--- config.mk ---
export PLATFORM = asap7
export DESIGN_NAME = iicmb_cmd_seq_flat
export DESIGN_NICKNAME = d
export VERILOG_FILES = /design/src/rtl/iicmb_cmd_seq_pkg.sv /design/src/rtl/iicmb_cmd_seq_if.sv /design/src/rtl/iicmb_wb_xfer.sv /design/src/rtl/iicmb_cmd_seq.sv /design/src/flat_wrapper.sv
export SDC_FILE = /design/constraint.sdc
export NUM_CORES = 1
export LEC_CHECK = 0
export ABC_AREA = 1
export BUFFER_PORTS_ARGS = -buffer_cell BUFx2_ASAP7_75t_R
export CORE_MARGIN = 1
export CORE_UTILIZATION = 54
export CORNER = BC
export DETAILED_ROUTE_END_ITERATION = 10
export PLACE_DENSITY = 0.82
export SYNTH_ARGS = -nofsm -noshare
export SYNTH_HDL_FRONTEND = slang
export SYNTH_SLANG_ARGS = --single-unit
--- constraint.sdc ---
# times in ps, capacitances in fF
create_clock -name clk_i -period 296 [get_ports clk_i]
set_input_delay 59.2 -clock clk_i [delete_from_list [all_inputs] [get_ports clk_i]]
set_output_delay 59.2 -clock clk_i [all_outputs]
set_load 3 [all_outputs]
--- src/rtl/iicmb_cmd_seq_pkg.sv ---
// Shared constants and types for the IICMB command sequencer: register map,
// command codes, CMDR status bits and the sequencer state/phase encodings.
package iicmb_cmd_seq_pkg;

  localparam int unsigned AdrCsr  = 0;
  localparam int unsigned AdrDpr  = 1;
  localparam int unsigned AdrCmdr = 2;

  localparam logic [2:0] CmdWrite   = 3'b001;
  localparam logic [2:0] CmdReadAck = 3'b010;
  localparam logic [2:0] CmdReadNak = 3'b011;
  localparam logic [2:0] CmdStart   = 3'b100;
  localparam logic [2:0] CmdStop    = 3'b101;
  localparam logic [2:0] CmdSetBus  = 3'b110;

  localparam int unsigned CmdrDon = 7;
  localparam int unsigned CmdrNak = 6;
  localparam int unsigned CmdrAl  = 5;
  localparam int unsigned CmdrErr = 4;

  // Core enable plus interrupt enable.
  localparam logic [7:0] CsrEnable = 8'hC0;

  typedef enum logic [2:0] {
    StInit, StIdle, StSetbus, StStart, StAddr, StData, StStop, StFin
  } state_t;

  typedef enum logic {OpWrite = 1'b0, OpRead = 1'b1} op_t;

  // Micro-steps inside a state: register writes, interrupt wait, status/data reads.
  typedef enum logic [3:0] {
    PhWdat, PhDpr, PhDprW, PhCmd, PhCmdW, PhIrq, PhStat, PhStatW, PhRd, PhRdW
  } phase_t;

  function automatic phase_t entry_phase(state_t st, op_t op);
    phase_t ph;
    case (st)
      StSetbus, StAddr: ph = PhDpr;
      StData:           ph = (op == OpWrite) ? PhWdat : PhCmd;
      default:          ph = PhCmd;
    endcase
    return ph;
  endfunction

endpackage

--- src/rtl/iicmb_cmd_seq_if.sv ---
// Wishbone master bus toward the IICMB core, including its interrupt line.
interface iicmb_cmd_seq_if #(
  parameter int unsigned WB_ADDR_WIDTH = 2,
  parameter int unsigned WB_DATA_WIDTH = 8
);
  logic                     cyc_o;
  logic                     stb_o;
  logic                     we_o;
  logic [WB_ADDR_WIDTH-1:0] adr_o;
  logic [WB_DATA_WIDTH-1:0] dat_o;
  logic [WB_DATA_WIDTH-1:0] dat_i;
  logic                     ack_i;
  logic                     irq_i;

  modport master (
    output cyc_o, stb_o, we_o, adr_o, dat_o,
    input  dat_i, ack_i, irq_i
  );

  modport slave (
    input  cyc_o, stb_o, we_o, adr_o, dat_o,
    output dat_i, ack_i, irq_i
  );
endinterface

--- src/rtl/iicmb_wb_xfer.sv ---
// Single-access Wishbone engine: one registered cycle per start, done pulses
// the cycle after ack with read data already captured.
module iicmb_wb_xfer #(
  parameter int unsigned WB_ADDR_WIDTH = 2,
  parameter int unsigned WB_DATA_WIDTH = 8
) (
  input  logic                     clk_i,
  input  logic                     rst_n_i,
  input  logic                     start,
  input  logic                     we,
  input  logic [WB_ADDR_WIDTH-1:0] adr,
  input  logic [WB_DATA_WIDTH-1:0] wdata,
  output logic                     busy,
  output logic                     done,
  output logic [WB_DATA_WIDTH-1:0] rdata,
  iicmb_cmd_seq_if.master          wb
);

  logic                     cyc_q;
  logic                     we_q;
  logic [WB_ADDR_WIDTH-1:0] adr_q;
  logic [WB_DATA_WIDTH-1:0] dat_q;
  logic                     done_q;
  logic [WB_DATA_WIDTH-1:0] rdata_q;

  always_ff @(posedge clk_i or negedge rst_n_i) begin
    if (!rst_n_i) begin
      cyc_q   <= 1'b0;
      we_q    <= 1'b0;
      adr_q   <= '0;
      dat_q   <= '0;
      done_q  <= 1'b0;
      rdata_q <= '0;
    end else begin
      done_q <= 1'b0;
      if (cyc_q) begin
        // ack outside an owned cycle never reaches this branch.
        if (wb.ack_i) begin
          cyc_q  <= 1'b0;
          we_q   <= 1'b0;
          adr_q  <= '0;
          dat_q  <= '0;
          done_q <= 1'b1;
          if (!we_q) rdata_q <= wb.dat_i;
        end
      end else if (start) begin
        cyc_q <= 1'b1;
        we_q  <= we;
        adr_q <= adr;
        dat_q <= we ? wdata : '0;
      end
    end
  end

  assign wb.cyc_o = cyc_q;
  assign wb.stb_o = cyc_q;
  assign wb.we_o  = we_q;
  assign wb.adr_o = adr_q;
  assign wb.dat_o = dat_q;
  assign busy     = cyc_q;
  assign done     = done_q;
  assign rdata    = rdata_q;

endmodule

--- src/rtl/iicmb_cmd_seq.sv ---
// Drives an IICMB core over Wishbone to run whole I2C read/write transactions
// from a simple request port, reporting NAK/arbitration status at the end.
module iicmb_cmd_seq
  import iicmb_cmd_seq_pkg::*;
#(
  parameter int unsigned WB_ADDR_WIDTH  = 2,
  parameter int unsigned WB_DATA_WIDTH  = 8,
  parameter int unsigned I2C_ADDR_WIDTH = 7,
  parameter int unsigned BUS_ID         = 0
) (
  input  logic                      clk_i,
  input  logic                      rst_n_i,
  input  logic                      req_valid_i,
  output logic                      req_ready_o,
  input  logic                      req_rd_i,
  input  logic [I2C_ADDR_WIDTH-1:0] req_addr_i,
  input  logic [4:0]                req_len_i,
  input  logic [7:0]                wdata_i,
  input  logic                      wdata_valid_i,
  output logic                      wdata_ready_o,
  output logic [7:0]                rdata_o,
  output logic                      rdata_valid_o,
  output logic                      done_o,
  output logic                      nak_o,
  output logic                      err_o,
  iicmb_cmd_seq_if.master           wb
);

  state_t                    state_q, state_d;
  phase_t                    phase_q, phase_d;
  op_t                       op_q, op_d;
  logic [I2C_ADDR_WIDTH-1:0] addr_q, addr_d;
  logic [4:0]                cnt_q, cnt_d;
  logic [7:0]                byte_q, byte_d;
  logic                      nak_q, nak_d;
  logic                      err_q, err_d;

  logic                     xfer_start, xfer_we, xfer_busy, xfer_done;
  logic [WB_ADDR_WIDTH-1:0] xfer_adr;
  logic [WB_DATA_WIDTH-1:0] xfer_wdata, xfer_rdata;
  logic [7:0]               status, dpr_val;
  logic [2:0]               cmd;
  logic                     last;

  iicmb_wb_xfer #(
    .WB_ADDR_WIDTH(WB_ADDR_WIDTH),
    .WB_DATA_WIDTH(WB_DATA_WIDTH)
  ) u_xfer (
    .clk_i  (clk_i),
    .rst_n_i(rst_n_i),
    .start  (xfer_start),
    .we     (xfer_we),
    .adr    (xfer_adr),
    .wdata  (xfer_wdata),
    .busy   (xfer_busy),
    .done   (xfer_done),
    .rdata  (xfer_rdata),
    .wb     (wb)
  );

  assign status        = 8'(xfer_rdata);
  assign last          = (cnt_q == 5'd1);
  assign rdata_o       = 8'(xfer_rdata);
  assign req_ready_o   = (state_q == StIdle);
  assign done_o        = (state_q == StFin);
  assign nak_o         = done_o & nak_q;
  assign err_o         = done_o & err_q;

  always_comb begin
    cmd     = CmdStop;
    dpr_val = 8'(BUS_ID);
    case (state_q)
      StSetbus: cmd = CmdSetBus;
      StStart:  cmd = CmdStart;
      StAddr: begin
        cmd     = CmdWrite;
        dpr_val = 8'({addr_q, op_q});
      end
      StData: begin
        cmd     = (op_q == OpWrite) ? CmdWrite : (last ? CmdReadNak : CmdReadAck);
        dpr_val = byte_q;
      end
      default: cmd = CmdStop;
    endcase
  end

  always_comb begin
    state_d       = state_q;
    phase_d       = phase_q;
    op_d          = op_q;
    addr_d        = addr_q;
    cnt_d         = cnt_q;
    byte_d        = byte_q;
    nak_d         = nak_q;
    err_d         = err_q;
    xfer_start    = 1'b0;
    xfer_we       = 1'b1;
    xfer_adr      = WB_ADDR_WIDTH'(AdrCmdr);
    xfer_wdata    = '0;
    wdata_ready_o = 1'b0;
    rdata_valid_o = 1'b0;

    case (state_q)
      StIdle: begin
        if (req_valid_i) begin
          op_d    = op_t'(req_rd_i);
          addr_d  = req_addr_i;
          cnt_d   = (req_len_i == 5'd0) ? 5'd1 : req_len_i;
          nak_d   = 1'b0;
          err_d   = 1'b0;
          state_d = StSetbus;
          phase_d = entry_phase(StSetbus, op_t'(req_rd_i));
        end
      end
      StFin: state_d = StIdle;
      default: begin
        case (phase_q)
          PhWdat: begin
            if (wdata_valid_i) begin
              wdata_ready_o = 1'b1;
              byte_d        = wdata_i;
              phase_d       = PhDpr;
            end
          end
          PhDpr: begin
            xfer_start = 1'b1;
            xfer_adr   = WB_ADDR_WIDTH'(AdrDpr);
            xfer_wdata = WB_DATA_WIDTH'(dpr_val);
            if (!xfer_busy) phase_d = PhDprW;
          end
          PhDprW: if (xfer_done) phase_d = PhCmd;
          PhCmd: begin
            xfer_start = 1'b1;
            if (state_q == StInit) begin
              xfer_adr   = WB_ADDR_WIDTH'(AdrCsr);
              xfer_wdata = WB_DATA_WIDTH'(CsrEnable);
            end else begin
              xfer_wdata = WB_DATA_WIDTH'(cmd);
            end
            if (!xfer_busy) phase_d = PhCmdW;
          end
          PhCmdW: begin
            if (xfer_done) begin
              if (state_q == StInit) state_d = StIdle;
              else                   phase_d = PhIrq;
            end
          end
          PhIrq: if (wb.irq_i) phase_d = PhStat;
          PhStat: begin
            xfer_start = 1'b1;
            xfer_we    = 1'b0;
            if (!xfer_busy) phase_d = PhStatW;
          end
          PhStatW: begin
            if (xfer_done) begin
              if (status[CmdrAl] || status[CmdrErr]) begin
                err_d   = 1'b1;
                state_d = StFin;
              end else if (status[CmdrNak] && (state_q == StAddr || state_q == StData)) begin
                nak_d   = 1'b1;
                state_d = StStop;
                phase_d = entry_phase(StStop, op_q);
              end else begin
                case (state_q)
                  StSetbus: begin
                    state_d = StStart;
                    phase_d = entry_phase(StStart, op_q);
                  end
                  StStart: begin
                    state_d = StAddr;
                    phase_d = entry_phase(StAddr, op_q);
                  end
                  StAddr: begin
                    state_d = StData;
                    phase_d = entry_phase(StData, op_q);
                  end
                  StData: begin
                    if (op_q == OpRead) begin
                      phase_d = PhRd;
                    end else if (last) begin
                      state_d = StStop;
                      phase_d = entry_phase(StStop, op_q);
                    end else begin
                      cnt_d   = cnt_q - 5'd1;
                      phase_d = entry_phase(StData, op_q);
                    end
                  end
                  default: state_d = StFin;
                endcase
              end
            end
          end
          PhRd: begin
            xfer_start = 1'b1;
            xfer_we    = 1'b0;
            xfer_adr   = WB_ADDR_WIDTH'(AdrDpr);
            if (!xfer_busy) phase_d = PhRdW;
          end
          PhRdW: begin
            if (xfer_done) begin
              rdata_valid_o = 1'b1;
              if (last) begin
                state_d = StStop;
                phase_d = entry_phase(StStop, op_q);
              end else begin
                cnt_d   = cnt_q - 5'd1;
                phase_d = PhCmd;
              end
            end
          end
          default: phase_d = PhCmd;
        endcase
      end
    endcase
  end

  always_ff @(posedge clk_i or negedge rst_n_i) begin
    if (!rst_n_i) begin
      state_q <= StInit;
      phase_q <= PhCmd;
      op_q    <= OpWrite;
      addr_q  <= '0;
      cnt_q   <= '0;
      byte_q  <= '0;
      nak_q   <= 1'b0;
      err_q   <= 1'b0;
    end else begin
      state_q <= state_d;
      phase_q <= phase_d;
      op_q    <= op_d;
      addr_q  <= addr_d;
      cnt_q   <= cnt_d;
      byte_q  <= byte_d;
      nak_q   <= nak_d;
      err_q   <= err_d;
    end
  end

endmodule

--- src/flat_wrapper.sv ---
// flat-port wrapper written by rule: the top's interface ports become plain ports
module iicmb_cmd_seq_flat import iicmb_cmd_seq_pkg::*;
#(
  parameter int unsigned WB_ADDR_WIDTH  = 2,
  parameter int unsigned WB_DATA_WIDTH  = 8,
  parameter int unsigned I2C_ADDR_WIDTH = 7,
  parameter int unsigned BUS_ID         = 0
)
  (clk_i, rst_n_i, req_valid_i, req_ready_o, req_rd_i, req_addr_i, req_len_i, wdata_i, wdata_valid_i, wdata_ready_o, rdata_o, rdata_valid_o, done_o, nak_o, err_o, wb_cyc_o, wb_stb_o, wb_we_o, wb_adr_o, wb_dat_o, wb_dat_i, wb_ack_i, wb_irq_i);
  iicmb_cmd_seq_if #(.WB_ADDR_WIDTH(WB_ADDR_WIDTH), .WB_DATA_WIDTH(WB_DATA_WIDTH)) wb_i ();
  input  logic clk_i;
  input  logic rst_n_i;
  input  logic req_valid_i;
  output logic req_ready_o;
  input  logic req_rd_i;
  input  logic [I2C_ADDR_WIDTH-1:0] req_addr_i;
  input  logic [4:0] req_len_i;
  input  logic [7:0] wdata_i;
  input  logic wdata_valid_i;
  output logic wdata_ready_o;
  output logic [7:0] rdata_o;
  output logic rdata_valid_o;
  output logic done_o;
  output logic nak_o;
  output logic err_o;
  output wire logic [$bits(wb_i.cyc_o)-1:0] wb_cyc_o;
  output wire logic [$bits(wb_i.stb_o)-1:0] wb_stb_o;
  output wire logic [$bits(wb_i.we_o)-1:0] wb_we_o;
  output wire logic [$bits(wb_i.adr_o)-1:0] wb_adr_o;
  output wire logic [$bits(wb_i.dat_o)-1:0] wb_dat_o;
  input wire logic [$bits(wb_i.dat_i)-1:0] wb_dat_i;
  input wire logic [$bits(wb_i.ack_i)-1:0] wb_ack_i;
  input wire logic [$bits(wb_i.irq_i)-1:0] wb_irq_i;
  assign wb_cyc_o = wb_i.cyc_o;
  assign wb_stb_o = wb_i.stb_o;
  assign wb_we_o = wb_i.we_o;
  assign wb_adr_o = wb_i.adr_o;
  assign wb_dat_o = wb_i.dat_o;
  assign wb_i.dat_i = wb_dat_i;
  assign wb_i.ack_i = wb_ack_i;
  assign wb_i.irq_i = wb_irq_i;
  iicmb_cmd_seq #(.WB_ADDR_WIDTH(WB_ADDR_WIDTH), .WB_DATA_WIDTH(WB_DATA_WIDTH), .I2C_ADDR_WIDTH(I2C_ADDR_WIDTH), .BUS_ID(BUS_ID)) u_core (.clk_i(clk_i), .rst_n_i(rst_n_i), .req_valid_i(req_valid_i), .req_ready_o(req_ready_o), .req_rd_i(req_rd_i), .req_addr_i(req_addr_i), .req_len_i(req_len_i), .wdata_i(wdata_i), .wdata_valid_i(wdata_valid_i), .wdata_ready_o(wdata_ready_o), .rdata_o(rdata_o), .rdata_valid_o(rdata_valid_o), .done_o(done_o), .nak_o(nak_o), .err_o(err_o), .wb(wb_i));
endmodule
**Word-level counts from Yosys, hierarchy flattened**

Index checks and enable logic that the tools add are counted.

- Bits of input ports: 35
- Bits in registers: 51
- Output and inout bits: 27
- Logic and storage cells: 174

- Equal/unequal tests: 40
- $add $sub $neg: 1
- Mux-type cells: 87
- Bitwise gates (word level): 5
- Reduce and logical (&&, ||, !) cells: 27

Operator list:

| cell | number |
|---|---|
| $mux 4 | 14 |
| $mux 8 | 6 |
| $mux 5 | 9 |
| $ne 3x3->1 const B | 13 |
| $pmux 4 s9 | 1 |
| $pmux 8 s2 | 2 |
| $mux 3 | 10 |
| $mux 1 | 27 |
| $pmux 3 s4 | 2 |
| $pmux 5 s2 | 2 |
| $eq 4x3->1 const B | 4 |
| $pmux 4 s4 | 1 |
| $mux 2 | 7 |
| $reduce_and 14->1 | 1 |
| $ne 4x3->1 const B | 3 |
| $reduce_bool 2->1 | 5 |
| $eq 3x3->1 const B | 3 |
| $pmux 3 s3 | 1 |
| $reduce_and 9->1 | 1 |
| $eq 4x2->1 const B | 2 |
| $eq 4x4->1 const B | 2 |
| $pmux 4 s2 | 1 |
| $reduce_or 2->1 | 4 |
| $ne 7x4->1 const B | 1 |
| 28 further kinds | 38 |

**Longest topological paths before layout**

Gate-level depths: netlist of the first run.

- Depth in word-level cells: 10
- Depth in mapped cells: 10
- Mapped depth without buffers: 9

**Modules after synthesis**

From an unflattened synthesis of the first run, not the netlist that was laid out.

- Cell total of the unflattened synthesis: 453
- Area, all modules: 56.337 um^2

Modules (own cells, without submodules):

| module | cells an instance | seq. area each (um^2) | area each (um^2) | times used |
|---|---|---|---|---|
| iicmb_cmd_seq | 335 | 11.372 | 39.730 | 1 |
| iicmb_wb_xfer | 118 | 7.961 | 16.607 | 1 |

**Worst setup path before layout of the first run**

No wires, ideal clock.

- Path kind: reg-to-output
- Start point: reg u_core.state_q[2]
- End point: out wdata_ready_o
- Data required time: 236.8 ps
- Setup slack: 74.0 ps
- Arrival time: 162.8 ps
- Stages on the path, launching flop included: 7
- Buffers on the path: 3
- Path through: DFFASRHQNx1 BUFx12f XNOR2x1 NAND2x2 AND4x1 BUFx6f BUFx12f

- Word-level cells in the longest chain between the ends: 3
- Elaborated cells between the ends (all ways): 4
- Those cells by class: eq/ne: 2; mux: 1; reduce/logical: 1

Ends and longest elaborated chain:

| what | RTL line | text |
|---|---|---|
| from (decl) | iicmb_cmd_seq.sv:29 | `state_t state_q, state_d;` |
| from (signal assigned) | iicmb_cmd_seq.sv:219 | `state_q <= StInit;` |
| from (signal assigned) | iicmb_cmd_seq.sv:228 | `state_q <= state_d;` |
| $eq 3x1->1 / $eq 3x3->1 (equally long branches) | iicmb_cmd_seq.sv:103 | `case (state_q)` |
| $reduce_or 2->1 (no line) * | n/a |  |
| $mux 1 * | iicmb_cmd_seq.sv:103 |  |
| to (decl) | flat_wrapper.sv:20 | `output logic wdata_ready_o;` |

Every way passes the cells marked *; elsewhere a longest branch is shown, timed or not.

**Worst setup path in the final report of the first run**

- Start point: reg u_core.state_q[2]
- End point: out req_ready_o

- Word-level cells in the longest chain between the ends: 1

Ends and longest elaborated chain:

| what | RTL line | text |
|---|---|---|
| $eq 3x1->1 | iicmb_cmd_seq.sv:64 | `assign req_ready_o = (state_q == StIdle);` |
| to (decl) | flat_wrapper.sv:14 | `output logic req_ready_o;` |

No other way between the ends.

==> flow_metrics.py, run 1 <==
metrics = {
    "worst_setup_path": {
        "required_ps": 237,
        "reg2reg_depth": 7,
        "cp-end-kind": "primary output",
        "rr_endpoint": "u_core.u_xfer.wb.adr_o[0]$_DFFE_PN0P_",
        "crit_type": "register to primary output",
        "path_max_fanout": 9,
        "start_kind": "register",
        "startpoint": "u_core.state_q[2]$_DFFE_PN0P_",
        "regToRegStartpoint": "u_core.state_q[0]$_DFFE_PN0P_",
        "r2r_setup_slack_ps": 50,
        "crit_arrival_ps": 224,
    },
    "floorplan": {
        "die_h_um": 11.7,
        "initial_core_util": 0.557,
        "io_pins": 62,
        "rows": 35,
        "die_w_um": 11.7,
        "dieArea_um2": 136,
        "core_area_um2": 90.8,
    },
    "sta": {
        "rsz0062_at_grt": "false",
        "worst_pin_slew_ps": 113,
        "fin_skew_ps": 4.84,
        "report.final.slew_viol_count": 0,
        "fmax_mhz": 3530,
        "slew_headroom": 0.647,
        "post-route-period-util": 0.957,
        "period_needed_ps": 283,
        "setup_viol": 0,
        "hold_violations": 0,
        "tns_ps": 0,
    },
    "global_route": {
        "grt_overflow_total": 0,
        "grt_pass1_vias": 3453,
        "grt_use_total": 0.0856,
        "grt_max_degree": 35,
        "grt_pass1_wl_um": 1550,
    },
    "synthesis": {
        "yosys_warnings": 1,
        "ys_seq_area_frac": 0.382,
        "yosys.area.top_type": "DFFASRHQNx1",
        "synth_flop_cell": "DFFASRHQNx1",
        "netlist_area_um2": 50.6,
        "synth.avg_cell_area_um2": 0.129,
        "netlist_instances": 391,
        "synth.area.top_cells": "DFFASRHQNx1 (38%), NOR2x1 (9.5%), NAND2x1 (6.6%), AO21x1 (6.4%), INVx1 (5.7%)",
        "synth.distinct_cells": 36,
        "ys_ff_latch": 51,
        "synthArstFlopShare": 1.00,
        "yosys.area.top_type_share": 0.382,
    },
    "clock_network": {
        "cts_setup_buffers": 0,
        "clk_latency_ps": 43,
        "hold_buffers": 0,
        "clockBufferDepth": 2,
        "post_cts_resized": 0,
        "htreeDepth": 2,
        "numCtsBuffers": 5,
        "clk_pin_slew_ps": 35,
        "clock_sinks": 51,
        "root_buffer": "BUFx2",
        "cts_tree": "done",
    },
    "detailed_routing": {
        "wl_per_cell_um": 1.61,
        "drt-total-wl_um": 922,
        "route.m4.wl_um": 112,
        "ant_nets": 0,
        "avgViaCountPerCell": 6.20,
        "initialDrtViolationCount": 60,
        "num_vias": 3548,
        "m2_length_um": 346,
        "drt-pass1-iter-count": 2,
        "route.detailed.drc": 0,
        "wl_m3_um": 432,
    },
    "min_path": {
        "holdPathEnd": "u_core.u_xfer.rdata[4]$_DFFE_PN0P_",
        "min-delay-start": "wb_dat_i[4]",
        "hold_class": "input pin to register",
        "holdPathStages": 2,
    },
    "final_layout": {
        "insertedDiodeCount": 0,
        "nFillCells": 482,
        "area_growth_pct": 16.2,
        "drive_gt1_frac": 0.245,
        "instances_no_fill": 572,
        "fin_nets": 537,
        "design_area_um2": 58.8,
        "post-route-util": 0.647,
    },
    "pwr": {
        "p_per_area_mw_per_mm2": 27900,
        "peakVddDrop_mv": 7.57,
        "power.total_mw": 1.64,
        "p_leak_nw": 29.1,
    },
    "placed_design": {
        "placed_cell_area_um2": 58.1,
        "dp_hpwl_um": 754,
        "gp_congestion": 0.553,
        "dp_cells": 565,
        "io_buffers": 61,
    },
    "run": {
        "max_cap_violations": 0,
    },
    "run_status": {
        "run_status": "finished, final reports clean",
    },
}
[layout make-up]
class	count	area (um^2)	share of cell area
multi-input cells	254	26.2	0.446
flip-flops and latches	51	19.3	0.329
repair buffers	67	4.97	0.0846
inverters	72	3.28	0.0558
tie cells	51	2.23	0.0379
well taps	70	2.04	0.0347
clock buffers	6	0.598	0.0102
clock inverters	1	0.102	0.00174
[cell usage after synthesis (all sizes together) (6+ instances only)]
master	instances
AND3	16
BUF	13
AOI21	16
OA21	10
AO21	38
AND2	13
AO22	8
OAI22	6
NOR2	59
INV	72
OAI21	21
NAND2	46
DFFASRHQN	51
[worst max path at each step]
| stage | slack (ps) | to |
|---|---|---|
| 2_1_floorplan | 74 | wdata_ready_o |
| 3_3_place_gp | 60 | u_core.u_xfer.wb.adr_o[0]$_DFFE_PN0P_ |
| 3_5_place_dp | 57 | u_core.u_xfer.wb.adr_o[0]$_DFFE_PN0P_ |
| 4_1_cts | 13 | req_ready_o |
| 5_1_grt | 4 | req_ready_o |
| 6_report | 13 | req_ready_o |
[stage by stage]
| stage | setup WS, ps | hold slack, ps |
|---|---|---|
| 4_1_cts | 13.3 | 24.6 |
| 2_1_floorplan | 74.0 | 33.4 |
| 5_1_grt | 4.35 | 20.6 |
| 3_3_place_gp | 60.3 | 37.6 |
| 3_5_place_dp | 57.3 | 38.0 |
| 6_report | 12.8 | 24.6 |
[layer usage]
layer | vias up | share of wire | GRT usage
M7 | - | 0 | 0
M6 | 0 | 0 | 0
M5 | 0 | 0.034 | 0.0214
M4 | 29 | 0.12 | 0.0281
M3 | 223 | 0.47 | 0.166
M2 | 1890 | 0.38 | 0.204
M1 | 1406 | - | -
[kinds of logic after synthesis]
| kind of cell | synth area share |
|---|---|
| buf+inv | 0.0983 |
| simple gates | 0.291 |
| other cells | 0.000865 |
| flops | 0.382 |
| xor+xnor | 0.00980 |
| compound gates | 0.218 |
[flip-flops by register name, indices dropped and copies added, names as in the netlist, 2 cells and up]
name	count
u_core.byte_q	8
u_core.addr_q	7
u_core.phase_q	4
u_core.state_q	3
u_core.u_xfer.wb.adr_o	2
u_core.cnt_q	5
u_core.u_xfer.rdata	8
u_core.u_xfer.wb.dat_o	8
[cell usage in the layout, fill, tap and decap left out, drive strengths merged]
master	count
BUF	73
XNOR2	1
AND2	13
TIEHI	51
OA21	10
AO22	8
OAI21	21
OR3	2
INV	73
XOR2	2
AND3	16
OA211	1
AND4	1
NAND2	46
NOR3	2
OAI22	6
NOR2	59
AO21	38
AOI22	1
DFFASRHQN	51
OR4	4
NAND3	5
AOI211	1
AOI21	16
OR2	1
[report_power, final]
group | internal [mW] | leakage [nW] | total [mW] | switching, mW
registers | 0.402 | 5.69 | 0.526 | 0.125
logic | 0.391 | 22.9 | 0.979 | 0.588
clock network | 0.0494 | 0.527 | 0.132 | 0.0831
[worst max-delay path: stages (launching register included)]
cell and delay (ps):
DFFASRHQNx1 69, BUFx3 29, NAND2x2 11, NOR2x1 22
BUFx3 29, BUFx2 20
Power figures use the tool's default switching activity.
==> run 2, diff against run 1 <==
--- a/config.mk
+++ b/config.mk
@@ -9,8 +9,9 @@
 export BUFFER_PORTS_ARGS = -buffer_cell BUFx2_ASAP7_75t_R
 export CORE_MARGIN = 1
-export CORE_UTILIZATION = 54
+export CORE_UTILIZATION = 60
 export CORNER = BC
 export DETAILED_ROUTE_END_ITERATION = 10
-export PLACE_DENSITY = 0.82
+export GPL_TIMING_DRIVEN = 0
+export PLACE_DENSITY = 0.89
 export SYNTH_ARGS = -nofsm -noshare
 export SYNTH_HDL_FRONTEND = slang
==> constraint.sdc (replaced) <==
# times in ps, capacitances in fF
create_clock -name clk_i -period 296 [get_ports clk_i]
set_input_delay 44.4 -clock clk_i [delete_from_list [all_inputs] [get_ports clk_i]]
set_output_delay 44.4 -clock clk_i [all_outputs]
set_load 3 [all_outputs]
==> flow_metrics.py, run 2 (same netlist as run 1, synthesis figures left out) <==
metrics = {
    "floorplan": {
        "initial_core_util": 0.622,
        "io_pins": 62,
        "core_area_um2": 81.3,
        "die_w_um": 11.2,
        "die_h_um": 11.2,
        "dieArea_um2": 125,
        "rows": 33,
    },
    "sta": {
        "setup_viol": 0,
        "report.final.slew_viol_count": 0,
        "rsz0062_at_grt": "false",
        "fmax_mhz": 3480,
        "hold_violations": 0,
        "period_needed_ps": 287,
        "worst_pin_slew_ps": 176,
        "fin_skew_ps": 6.04,
        "tns_ps": 0,
        "slew_headroom": 0.451,
        "post-route-period-util": 0.970,
    },
    "worst_setup_path": {
        "start_kind": "register",
        "required_ps": 252,
        "cp-end-kind": "primary output",
        "endpoint": "wdata_ready_o",
        "crit_type": "register to primary output",
        "path_max_fanout": 10,
        "r2r_setup_slack_ps": 65,
        "startpoint": "u_core.state_q[2]$_DFFE_PN0P_",
        "rr_endpoint": "u_core.cnt_q[1]$_DFFE_PN0P_",
        "regToRegStartpoint": "u_core.phase_q[0]$_DFFE_PN1P_",
        "reg2reg_depth": 9,
        "crit_arrival_ps": 243,
    },
    "final_layout": {
        "area_growth_pct": 18.7,
        "final_common_cell": "BUFx2",
        "layout_common_cells": "BUFx2 (70), INVx1 (66), NOR2x1 (55)",
        "insertedDiodeCount": 0,
        "instances_no_fill": 577,
        "design_area_um2": 60.0,
        "fin_nets": 546,
        "multi_input_area_um2": 26.2,
        "nFillCells": 436,
        "drive_gt1_frac": 0.258,
        "regArea_um2": 19.3,
    },
    "detailed_routing": {
        "route.m4.wl_um": 123,
        "route.detailed.drc": 0,
        "drt-total-wl_um": 967,
        "wl_per_cell_um": 1.68,
        "avgViaCountPerCell": 6.39,
        "num_vias": 3688,
        "m2_length_um": 340,
        "drt-pass1-iter-count": 2,
        "ant_nets": 0,
        "wl_m3_um": 466,
        "initialDrtViolationCount": 81,
    },
    "pwr": {
        "p_leak_nw": 30.7,
        "power.total_mw": 1.70,
        "peakVddDrop_mv": 7.11,
        "p_per_area_mw_per_mm2": 28300,
    },
    "global_route": {
        "grt_overflow_total": 0,
        "grt_max_degree": 52,
        "grt_pass1_wl_um": 1590,
        "grt_use_total": 0.0976,
        "grt_pass1_vias": 3501,
    },
    "clock_network": {
        "root_buffer": "BUFx2",
        "post_cts_resized": 0,
        "clk_latency_ps": 44,
        "clock_sinks": 51,
        "clockBufferDepth": 2,
        "htreeDepth": 2,
        "cts_tree": "done",
        "numCtsBuffers": 5,
        "clk_pin_slew_ps": 36,
    },
    "placed_design": {
        "placed_cell_area_um2": 59.1,
        "dp_hpwl_um": 782,
        "gp_congestion": 0.563,
        "io_buffers": 61,
        "dp_cells": 568,
    },
    "min_path": {
        "hold_class": "input pin to register",
    },
    "run": {
        "max_cap_violations": 0,
    },
    "run_status": {
        "run_status": "finished, final reports clean",
    },
}
-- run 2: cell types whose count changed in the layout (fill, tap and decap cells not counted), sizes merged --
cell  before  now
BUF       73   82
-- run 2: worst min path at each step --
stage | from | end | slack (ps) | depth (start not counted)
final | req_rd_i | u_core.op_q$_DFFE_PN0P_ | 9 | 2
after detailed placement | u_core.u_xfer.wb.dat_o[7]$_DFFE_PN0P_ | u_core.u_xfer.wb.dat_o[7]$_DFFE_PN0P_ | 38 | 1
after CTS | req_addr_i[5] | u_core.addr_q[5]$_DFFE_PN0P_ | 10 | 2
after global routing | req_rd_i | u_core.op_q$_DFFE_PN0P_ | 5 | 2
after floorplan | rst_n_i | u_core.phase_q[0]$_DFFE_PN1P_ | 19 | 0
after global placement | u_core.u_xfer.wb.dat_o[6]$_DFFE_PN0P_ | u_core.u_xfer.wb.dat_o[6]$_DFFE_PN0P_ | 38 | 1
-- run 2: area by class of cell --
class,count,area share
Multi-Input combinational cell,254,0.437
Sequential cell,51,0.322
Timing Repair Buffer,63,0.0770
Inverter,72,0.0547
Tie cell,51,0.0372
Tap cell,66,0.0321
Buffer,13,0.0282
Clock buffer,6,0.00996
Clock inverter,1,0.00170
-- run 2: repair_timing --
item | 4_1_cts | 5_1_grt
endpoints found under the hold margin | 0 | 0
endpoints found under the setup margin | 0 | 1
setup buffers | 0 | 2
hold buffers | 0 | 0
-- run 2: routing by layer --
metal	GRT usage	part of all wire	vias up
M1	-	-	1424
M2	0.226	0.35	1957
M3	0.196	0.48	274
M4	0.0312	0.13	33
M5	0.0236	0.038	0
M6	0	0	0
M7	0	0	-
-- run 2: through the flow --
step	hold WS, ps	worst slack (ps)	utilization
2_1_floorplan	18.6	88.6	-
3_3_place_gp	37.5	59.5	0.727
3_5_place_dp	37.9	58.5	0.727
4_1_cts	9.73	7.00	0.736
5_1_grt	5.19	1.17	0.738
6_report	8.50	8.94	0.738
-- run 2: power breakdown --
group / leakage [nW] / internal [mW] / total, mW / switching [mW]
Clock: 0.527 / 0.0495 / 0.135 / 0.0856
Sequential: 5.69 / 0.402 / 0.504 / 0.102
Combinational: 24.5 / 0.433 / 1.06 / 0.629
-- run 2: worst max-delay path, stage by stage, from the launching register on --
cell         delay [ps]
DFFASRHQNx1          53
BUFx12f              20
XNOR2x1              23
NAND2x2              18
AND4x1               29
BUFx6f               20
BUFx12f              15
BUFx2                17
==> run 3, diff against run 2 <==
Settings changed: CORE_UTILIZATION 60 to 34, PLACE_DENSITY 0.89 to 0.6, RECOVER_POWER set to 100.
Clock period 296 ps to 233 ps, I/O delays scaled along.
==> flow_metrics.py, run 3 (same netlist as run 1, synthesis figures left out) <==
metrics = {
    "sta": {
        "worst_pin_slew_ps": 182,
        "fin_skew_ps": 4.67,
        "slew_headroom": 0.430,
        "hold_violations": 1,
        "post-route-period-util": 0.974,
        "fmax_mhz": 4410,
        "tns_ps": 0,
        "setup_viol": 0,
        "report.final.slew_viol_count": 0,
        "period_needed_ps": 227,
        "rsz0062_at_grt": "false",
        "hold_slack_ps": -0.435,
    },
    "run_status": {
        "violations": "negative hold slack",
        "run_status": "complete, but fails checks",
    },
    "global_route": {
        "grt_use_total": 0.0672,
        "grt_overflow_total": 0,
        "grt_pass1_wl_um": 1720,
        "grt_pass1_vias": 3540,
        "grt_max_degree": 52,
    },
    "floorplan": {
        "core_area_um2": 144,
        "die_h_um": 14.2,
        "io_pins": 62,
        "die_w_um": 14.2,
        "rows": 44,
        "initial_core_util": 0.350,
        "dieArea_um2": 202,
    },
    "clock_network": {
        "clockBufferDepth": 2,
        "clk_latency_ps": 46,
        "root_buffer": "BUFx4",
        "clk_pin_slew_ps": 26,
        "numCtsBuffers": 5,
        "cts_tree": "done",
        "htreeDepth": 2,
        "clock_sinks": 51,
    },
    "pwr": {
        "peakVddDrop_mv": 6.65,
        "p_per_area_mw_per_mm2": 35300,
        "p_leak_nw": 33.0,
        "power.total_mw": 2.25,
    },
    "worst_setup_path": {
        "slowest_stage": "DFFASRHQNx1",
        "path_max_fanout": 8,
        "critical_path.top_delay_family": "buffers and inverters",
        "start_kind": "register",
        "crit_type": "register to primary output",
        "cp_num_buf_inv": 4,
        "cpPeakStageDelay_ps": 45,
        "cp-end-kind": "primary output",
        "crit_chain": "BUFx6f -> INVx6 -> NAND2x2 -> AND4x1 -> BUFx6f -> BUFx6f",
        "path_common_cell": "BUFx6f",
        "required_ps": 198,
        "crit_arrival_ps": 192,
    },
    "detailed_routing": {
        "wl_per_cell_um": 1.67,
        "initialDrtViolationCount": 38,
        "ant_nets": 0,
        "drt-pass1-iter-count": 2,
        "num_vias": 3795,
        "drt-total-wl_um": 1060,
        "avgViaCountPerCell": 5.98,
        "route.detailed.drc": 0,
    },
    "placed_design": {
        "gp_congestion": 0.559,
        "placed_cell_area_um2": 59.8,
        "dp_hpwl_um": 802,
        "io_buffers": 61,
    },
    "final_layout": {
        "final_common_cell": "BUFx2",
        "fin_nets": 582,
        "post-route-util": 0.442,
        "design_area_um2": 63.8,
        "drive_gt1_frac": 0.316,
        "area_growth_pct": 26.1,
        "insertedDiodeCount": 0,
        "layout_common_cells": "BUFx2 (91), INVx1 (65), NOR2x1 (53)",
    },
    "min_path": {
        "hold_class": "input pin to register",
    },
    "run": {
        "max_cap_violations": 0,
    },
}
## run 3: path summary, 6_finish.rpt
check                                                      start                                     to  slack [ps]  cells past startpoint
setup reg to reg                   u_core.state_q[2]$_DFFE_PN0P_            u_core.cnt_q[1]$_DFFE_PN0P_           8                     10
max in group asynchronous                                rst_n_i          u_core.phase_q[1]$_DFFE_PN1P_         147                      1
hold reg to reg            u_core.u_xfer.wb.dat_o[7]$_DFFE_PN0P_  u_core.u_xfer.wb.dat_o[7]$_DFFE_PN0P_          38                      1
hold / removal                                        wdata_i[1]           u_core.byte_q[1]$_DFFE_PN0P_        -0.4                      2
setup / recovery                   u_core.state_q[0]$_DFFE_PN0P_                          wdata_ready_o           6                      6
min in group asynchronous                                rst_n_i  u_core.u_xfer.wb.dat_o[4]$_DFFE_PN0P_          18                      1
## run 3: what timing repair did
item                                    4_1_cts  5_1_grt
pin swaps                                     6        9
hold endpoints to repair                     11       11
gates cloned                                  1        0
endpoints found under the setup margin        3       17
hold buffers                                 11       11
setup buffers                                 8        9
gates resized for setup                      14        7
## run 3: cell type report
cell class                      instances  area [um^2]
Fill cell                             742         80.5
Multi-Input combinational cell        255         26.7
Sequential cell                        51         19.3
Timing Repair Buffer                  100         7.71
Inverter                               72         3.32
Tap cell                               88         2.57
Tie cell                               51         2.23
Buffer                                 11         1.17
Clock buffer                            6        0.685
Clock inverter                          1        0.102
## run 3: power by group
part / switching (mW) / total [mW] / internal, mW
clock network: 0.109 / 0.184 / 0.0749
registers: 0.125 / 0.636 / 0.510
logic: 0.832 / 1.43 / 0.598
## run 3: layer usage
metal  part of all wire  GRT usage  routed length (um)  vias up
M3                 0.48      0.127                 508      197
M2                 0.41      0.165                 435     2064
M7                    0          0                   0        -
M4                0.085     0.0213                  90       38
M6                    0          0                   0        0
M1                    -          -                   -     1496
M5                0.027     0.0155                  29        0
## run 3: stage by stage
| step | cells | hold WS [ps] | worst slack [ps] |
|---|---|---|---|
| finish | 635 | -0.435 | 6.17 |
| global route | 635 | 0.0318 | 0.463 |
| CTS | 616 | 0.0686 | -0.196 |
| detailed placement | 590 | 37.8 | 5.19 |
| global placement | 590 | 37.5 | 4.52 |
| floorplan | 441 | 9.16 | 25.6 |
## run 3: worst register-to-register path, stage by stage, from the launching register on
cell         delay (ps)
DFFASRHQNx1          50
BUFx2                24
BUFx6f               20
INVx2                14
AND3x4               27
AND3x1               22
NOR2x1               12
NOR2x2               14
NAND2x2              15
NAND2x1              14
OAI21x1              10
